$ cat src/rtl/memory_loader.sv
// memory_loader: byte-stream initiator that fills data memory through its
// word write port. Bytes arrive over a valid/ready handshake. Every four
// bytes are packed little-endian into one word, which is written in a single
// cycle at consecutive word addresses starting at BASE_ADDR.
//
// Optional feature macro: LOADER_CHECKSUM_EN adds a 32-bit wrapping sum of
// all words written in the current load on the checksum output.
//
// state   | meaning
// --------+--------------------------------------------------------------
// IDLE    | waiting for start; bad word counts answered with an error pulse
// COLLECT | accepting bytes into the assembly register
// WRITE   | one-cycle word write of the assembled word
// DONE    | one-cycle done pulse after the last word
module memory_loader #(
  parameter logic [31:0] BASE_ADDR   = 32'h0000_0000,
  parameter int          DEPTH_WORDS = 1024
) (
  input  logic        clk,
  input  logic        reset,
  input  logic        start,
  input  logic [10:0] wordCount,
  input  logic        byteValid,
  input  logic [7:0]  byteData,
  output logic        byteReady,
  output logic        memWrite,
  output logic [31:0] address,
  output logic [31:0] writeData,
  output logic        busy,
  output logic        done,
  output logic        error
`ifdef LOADER_CHECKSUM_EN
  ,
  output logic [31:0] checksum
`endif
);

  typedef enum logic [1:0] {
    S_IDLE    = 2'd0,
    S_COLLECT = 2'd1,
    S_WRITE   = 2'd2,
    S_DONE    = 2'd3
  } state_t;

  localparam logic [11:0] DEPTH_L = 12'(DEPTH_WORDS);

  state_t      state;
  state_t      state_nxt;
  logic [10:0] count_q;
  logic [10:0] word_idx;
  logic [1:0]  byte_idx;
  logic [31:0] asm_q;
  logic        error_q;

  logic count_ok;
  logic start_ok;
  logic start_bad;
  logic byte_xfer;
  logic last_word;

  assign count_ok  = (wordCount != 11'd0) && ({1'b0, wordCount} <= DEPTH_L);
  assign start_ok  = (state == S_IDLE) && start && count_ok;
  assign start_bad = (state == S_IDLE) && start && !count_ok;
  assign byte_xfer = (state == S_COLLECT) && byteValid;
  assign last_word = ((word_idx + 11'd1) == count_q);

  // State register
  always_ff @(posedge clk) begin
    if (reset) begin
      state <= S_IDLE;
    end else begin
      state <= state_nxt;
    end
  end

  // Next-state decode
  always_comb begin
    state_nxt = state;
    case (state)
      S_IDLE: begin
        if (start_ok) state_nxt = S_COLLECT;
      end
      S_COLLECT: begin
        if (byte_xfer && (byte_idx == 2'd3)) state_nxt = S_WRITE;
      end
      S_WRITE: begin
        state_nxt = last_word ? S_DONE : S_COLLECT;
      end
      S_DONE: begin
        state_nxt = S_IDLE;
      end
      default: state_nxt = S_IDLE;
    endcase
  end

  // Outputs decoded from the registered state, so none of them has a
  // combinational path from the inputs
  always_comb begin
    byteReady = 1'b0;
    memWrite  = 1'b0;
    busy      = 1'b0;
    done      = 1'b0;
    address   = BASE_ADDR;
    writeData = asm_q;
    error     = error_q;
    case (state)
      S_COLLECT: begin
        byteReady = 1'b1;
        busy      = 1'b1;
        address   = BASE_ADDR + {19'd0, word_idx, 2'b00};
      end
      S_WRITE: begin
        memWrite  = 1'b1;
        busy      = 1'b1;
        address   = BASE_ADDR + {19'd0, word_idx, 2'b00};
      end
      S_DONE: begin
        done      = 1'b1;
      end
      default: begin
        byteReady = 1'b0;
      end
    endcase
  end

  // Datapath: count latch, byte/word indices, word assembly, error pulse
  always_ff @(posedge clk) begin
    if (reset) begin
      count_q  <= 11'd0;
      word_idx <= 11'd0;
      byte_idx <= 2'd0;
      asm_q    <= 32'd0;
      error_q  <= 1'b0;
    end else begin
      error_q <= start_bad;
      if (start_ok) begin
        count_q  <= wordCount;
        word_idx <= 11'd0;
        byte_idx <= 2'd0;
        asm_q    <= 32'd0;
      end
      if (byte_xfer) begin
        case (byte_idx)
          2'd0:    asm_q[7:0]   <= byteData;
          2'd1:    asm_q[15:8]  <= byteData;
          2'd2:    asm_q[23:16] <= byteData;
          default: asm_q[31:24] <= byteData;
        endcase
        byte_idx <= byte_idx + 2'd1;
      end
      if (state == S_WRITE) begin
        word_idx <= word_idx + 11'd1;
        byte_idx <= 2'd0;
      end
    end
  end

`ifdef LOADER_CHECKSUM_EN
  // Running sum of written words; holds its final value until the next load
  always_ff @(posedge clk) begin
    if (reset) begin
      checksum <= 32'd0;
    end else if (start_ok) begin
      checksum <= 32'd0;
    end else if (state == S_WRITE) begin
      checksum <= checksum + asm_q;
    end
  end
`endif

endmodule

$ cat config.mk
export PLATFORM = ihp-sg13g2
export DESIGN_NAME = memory_loader
export DESIGN_NICKNAME = d
export VERILOG_FILES = /design/src/rtl/memory_loader.sv
export SDC_FILE = /design/constraint.sdc
export NUM_CORES = 1
export LEC_CHECK = 0
export ABC_AREA = 1
export BUFFER_PORTS_ARGS = -buffer_cell sg13g2_buf_2
export CORE_MARGIN = 20
export CORE_UTILIZATION = 35
export DETAILED_ROUTE_END_ITERATION = 8
export HOLD_SLACK_MARGIN = 0.12
export SETUP_SLACK_MARGIN = 0.05
export SLEW_MARGIN = 20
export SYNTH_ARGS = -nofsm -noshare
export SYNTH_HDL_FRONTEND = slang
export SYNTH_SLANG_ARGS = --single-unit
$ cat constraint.sdc
create_clock -name clk -period 2 [get_ports clk]
set_clock_uncertainty 0.1 [all_clocks]
set_input_delay 0.2 -clock clk [delete_from_list [all_inputs] [get_ports clk]]
set_output_delay 0.2 -clock clk [all_outputs]
set_load 0.03 [all_outputs]
# Yosys cells after proc, flatten, opt, wreduce, memory -nomap -nowiden
# Cells that the tools add are included.
[totals]
regBits = 59
word_cells = 53
input_bits = 23
out_inout_bits = 69
[classes]
reduce_logical = 16
n_lt_le_gt_ge = 1
mux = 19
n_addsub = 2
n_eq_ne = 9
[op_table]
columns = ["operator", "count"]
rows = [
  ["32-bit 2-to-1 mux", 2],
  ["8-bit 2-to-1 mux", 4],
  ["11-bit 2-to-1 mux", 2],
  ["13-bit 2-to-1 mux", 1],
  ["11-bit by 1-bit adder with 11-bit output, second input constant", 1],
  ["11-bit equality test", 1],
  ["11-bit <= comparator, second input constant", 1],
  ["11-bit nonzero test", 1],
  ["2-bit 2-to-1 mux", 5],
  ["2-bit equality test, second input constant", 4],
  ["2-bit one-hot mux with 4 select lines", 1],
  ["1-bit logical AND", 6],
  ["2-bit by 1-bit equality test with 1-bit output, second input constant", 2],
  ["2-bit zero test", 2],
  ["1-bit 2-to-1 mux", 4],
  ["2-bit nonzero test", 2],
  ["2-bit OR reduction", 2],
  ["3-bit OR reduction", 1],
  ["2-bit by 1-bit adder with 2-bit output, second input constant", 1],
  ["2-bit by 1-bit inequality test with 1-bit output, second input constant", 1],
  ["2-bit inequality test, second input constant", 1],
  ["2-bit AND reduction", 1],
  ["1-bit zero test", 1],
]

# Depth between registers and ports, before layout
[depth]
word_depth = 6
depth_mapped = 14
depth_no_buf = 13

# Least setup slack after synthesis
# OpenSTA, ideal clock, no wires.
[synth_timing]
kind = "register -> register"
from = "reg state[0]"
to = "reg asm_q[22], in the netlist writeData[22]"
t_required_ps = 1774
n_path_buf = 1
arrival_ps = 1227
path_slack_ps = 547
stages_incl_launch_ff = 11
setup_time_ps = 126
period_less_slack_ps = 1453
path_cell_list = "dfrbpq_1 > inv_1 > nor2_1 > nand2_1 > nor2_1 > inv_1 > nor2_1 > inv_1 > buf_1 > o21ai_1 > a21oi_1"
[synth_between]
elab_chain_cells = 6
word_cells_on_any_way = 8
classes_between = "1 x eq/ne; 3 x mux; 4 x reduce/logical"
[synth_rtl]
columns = ["element", "line_no", "source"]
rows = [
  ["from (decl)", "47", "state_t state;"],
  ["from (signal assigned)", "72", "state <= state_nxt;"],
  ["2-bit zero test", "62", "assign start_ok = (state == S_IDLE) && start && count_ok;"],
  ["1-bit logical AND (2 in series)", "62", ""],
  ["32-bit 2-to-1 mux", "136", "if (start_ok) begin"],
  ["8-bit 2-to-1 mux", "143", "case (byte_idx)"],
  ["32-bit 2-to-1 mux (*)", "142", "if (byte_xfer) begin"],
  ["to (signal assigned)", "146", "2'd2: asm_q[23:16] <= byteData;"],
  ["to (decl)", "52", "logic [31:0] asm_q;"],
]
# Mark *: on every way between the ends. The rest lies on a longest branch, timed or not.
# A chain may end at the register's enable or synchronous reset.

# Final worst setup path
[layout_timing]
from = "in wordCount[2]"
to = "reg count_q[6]"
[layout_between]
elab_chain_cells = 3
word_cells_on_any_way = 4
classes_between = "1 x order compare; 3 x reduce/logical"
[layout_rtl]
columns = ["element", "line_no", "source"]
rows = [
  ["from (decl)", "22", "input logic [10:0] wordCount,"],
  ["11-bit <= comparator / 11-bit nonzero test (equally long branches)", "61", "assign count_ok = (wordCount != 11'd0) && ({1'b0, wordCount} <= DEPTH_L);"],
  ["1-bit logical AND (*)", "61", ""],
  ["1-bit logical AND (*)", "62", ""],
  ["to (signal assigned)", "137", "count_q <= wordCount;"],
  ["to (decl)", "49", "logic [10:0] count_q;"],
]
# Marks and branches as above.

==> summary.md <==
| Metric | Value |
|---|---|
| Hpwl dp | 9829 um |
| Gate power share | 7.9% |
| DR iter-0 viols | about 110 |
| Slowest stage delay, CP | 0.36 ns |
| CP bufs+invs | 4 |
| Top Layer Used | Metal4 |
| Register area share after synthesis | 52.16% |
| DRC Markers | 0 |
| Die height | 165.8 um |
| Share of layout cells above drive strength 1 | 15.87% |
| Max-fanout violation count | 1 |
| Root buf cell | buf_4 |
| CP Capture Type | flip-flop |
| Initial antenna violation count | 0 |
| First-pass GRT wire length | 19,110 um |
| Area of the mapped netlist | 5541 um^2 |
| Slew headroom | 89.77% |
| RR Endpoint | state[1] |
| Yosys warns | 1 |
| CTS sink count | 59 |
| CTS tree | done |
| Max VDD drop | 7.805 mV |
| Total die area | 27,500 um^2 |
| Pwr Total | roughly 2800 uW |
| Vias in the first global route | 2,993 |
| Yosys reg bits | just under 60 |
| Most common cell after layout, fill and taps aside | nand2_1 |
| Fin. Hold Viols | 0 |
| CTS buffer count | 17 |
| Internal | 2324 uW |
| Critical path class | primary input to flip-flop |
| CTS resizes | 0 |
| Worst hold start | writeData[4] |
| P_sw | 495.7 uW |
| Lkg Pwr | around 0.51 uW |
| Diodes inserted | 0 |
| Max clock buf depth | 2 |
| Area grow syn2layout | 35.20% |
| Gr ovfl total | 0 |
| Final Slew Violations | 0 |
| Htree depth | 4 |
| CP cell instances | dlygate4sd3_1 > buf_2 > nor4_1 > nand3_1 > xor2_1 > nand2_1 > buf_1 > buf_1 > o21ai_1 > a21oi_1 |
| Measured slew at the worst slew-check pin | 0.2566 ns |
| DRT Wirelength | 12,250 um |
| Tot GR Track Use | 6.183% |
| Core Area | 15,150 um^2 |
| Final setup vio count | 0 |
| Ports | 92 |
| WHS | between 0.15 and 0.2 ns |
| Metal2 Wirelength | 6706 um |
| Mean Syn Cell Area | 14.66 um^2 |
| Net Sw Frac | 17.58% |
| Critical Path Source Type | primary input |
| CP required | 2.11 ns |
| DRT antenna net count | 0 |
| Row count | 32 |
| Clock slew at reported path FFs | 0.03 ns |
| Most frequent cells in the layout | nand2_1 (74), buf_2 (70), dfrbpq_1 (59), tiehi (59), a21oi_1 (58) |
| Final Net Count | 587 |
| WL/cell | 21.60 um |
| Die W | 165.8 um |
| Sequential power share | about three fifths |
| Clock power frac | 33.7% |
| Worst hold path class | flip-flop to flip-flop |
| Worst-Skew Late Latency | 0.33 ns |
| Number of fill cells in the layout | 929 |
| WHS Endpoint | writeData[4] |
| Port bufs | 70 |
| Critical Path AT | 1.82 ns |
| Crit path time final | 1.708 ns |
| Synth top area cells | dfrbpq_1 (52%), nand2_1 (9.7%), a21oi_1 (9.5%) |
| Slowest library cell on the worst path | dlygate4sd3_1 |
| Maxcap violations | 0 |
| Run status | finished with violations |
| Reg2Reg Setup Slack | around 0.42 ns |
| Vias | 2,837 |
| Most frequent CP cell | buf_1 |
| Family with the most delay on the worst path | buffers and inverters |
| R2r worst-path depth | 10 |
| Worst r2r src | word_idx[1] |
| Power per cell area | 376.4 nW/um^2 |
| Post-route setup TNS | 0 ns |
| FMAX | 585.6 MHz |
| Tap cells | 0 |
| First-pass DRT Iterations | 5 |
| Metal4 wire len | 227 um |
| Synth top area share | 52.16% |
| Synth area leader | dfrbpq_1 |
| Largest net degree at the start of global routing | 17 |
| Fin crit share | 85.38% |
| Cells after Synth | 378 |
| Distinct cells, synth | 21 |
| Global placer's final weighted congestion | around 0.55 |
| Worst hold path depth | 2 |
| Starting Density | 36.57% |
| Critical path fanouts, max | 8 |
| Routed wl Metal3 | 5313 um |
| Vias per std cell | between 5 and 6 |
| RSZ-0062 raised after global routing | no |
| Violated checks | max-fanout violations |
[per-stage QoR]
stage | instance area, um^2 | worst slack, ns | utilization, % | std cells
4_1_cts | 7492 | 0.2905 | 49.44 | 567
3_3_place_gp | 6697 | 0.3431 | 44.19 | 522
6_report | 7492 | 0.2923 | 49.44 | 567
5_1_grt | 7492 | 0.1560 | 49.44 | 567
2_1_floorplan | 6107 | 0.5467 | - | 456
3_5_place_dp | 6697 | 0.3358 | 44.19 | 522
[worst register-to-register path, stage by stage (launching register included)]
cell      delay [ns]
dfrbpq_1        0.25
nand2_2         0.09
nor3_2          0.11
nand4_1         0.25
nor3_2          0.20
nand2_1         0.12
nand2_1         0.07
nand3_1         0.07
nand2_1         0.05
nand3_1         0.08
a21oi_1         0.07
[synth_stat cells]
| master | n |
|---|---|
| a21oi_1 | 58 |
| buf_1 | 39 |
| buf_8 | 1 |
| dfrbpq_1 | 59 |
| inv_1 | 33 |
| nand2_1 | 74 |
| nand2_2 | 1 |
| nand2b_1 | 3 |
| nand3_1 | 16 |
| nand3b_1 | 2 |
| nand4_1 | 2 |
| nor2_1 | 20 |
| nor2b_1 | 4 |
| nor3_1 | 1 |
| nor3_2 | 2 |
| nor4_1 | 2 |
| o21ai_1 | 45 |
| tiehi | 1 |
| tielo | 1 |
| xnor2_1 | 13 |
| xor2_1 | 1 |
[state kept, by name, summed over array words and instances (netlist names)]
| register | flops |
|---|---|
| word_idx | 11 |
| byte_idx | 2 |
| writeData | 32 |
| state | 2 |
| error | 1 |
| count_q | 11 |
[what timing repair did]
item	4_1_cts	5_1_grt
endpoints found under the hold margin	54	0
endpoints found under the setup margin	0	0
hold buffers	23	0
setup buffers	0	0
[cell families after synthesis]
logic type      synth area share (%)
compound gates                 16.86
xor+xnor                       3.667
buf+inv                        8.775
flops                          52.16
other cells                   0.2620
simple gates                   18.27
[cell type report]
type	count	area [um^2]	area share, %
Clock buffer	17	391.9	5.231
Clock inverter	5	27.22	0.3633
Inverter	33	179.6	2.398
Multi-Input combinational cell	244	2150	28.70
Sequential cell	59	2890	38.58
Tie cell	80	580.6	7.750
Timing Repair Buffer	129	1272	16.98
[how the worst max path moves through the flow]
stage / from / slack [ns] / cells past startpoint / endpoint
after global routing: wordCount[3] / 0.16 / 10 / count_q[10]
after floorplan: state[0] / 0.55 / 10 / writeData[22]
after CTS: wordCount[6] / 0.29 / 10 / count_q[10]
after detailed placement: wordCount[6] / 0.34 / 9 / count_q[10]
after global placement: wordCount[6] / 0.34 / 9 / count_q[6]
final: wordCount[2] / 0.29 / 10 / count_q[6]
[power groups by stage]
stage / Sequential (uW) / Combinational [uW] / Clock [uW]
floorplan: 1670 / 124 / 0
global placement: 1660 / 192 / 0
detailed placement: 1660 / 193 / 0
CTS: 1650 / 221 / 971
global route: 1650 / 249 / 1020
finish: 1650 / 223 / 951
[per-layer routing]
layer   up-vias  GRT usage, %
Metal5        -             0
Metal4        0             0
Metal3       43         9.868
Metal2     1238         15.51
Metal1     1556             -
No activity file was read; power rests on OpenSTA's default activity.
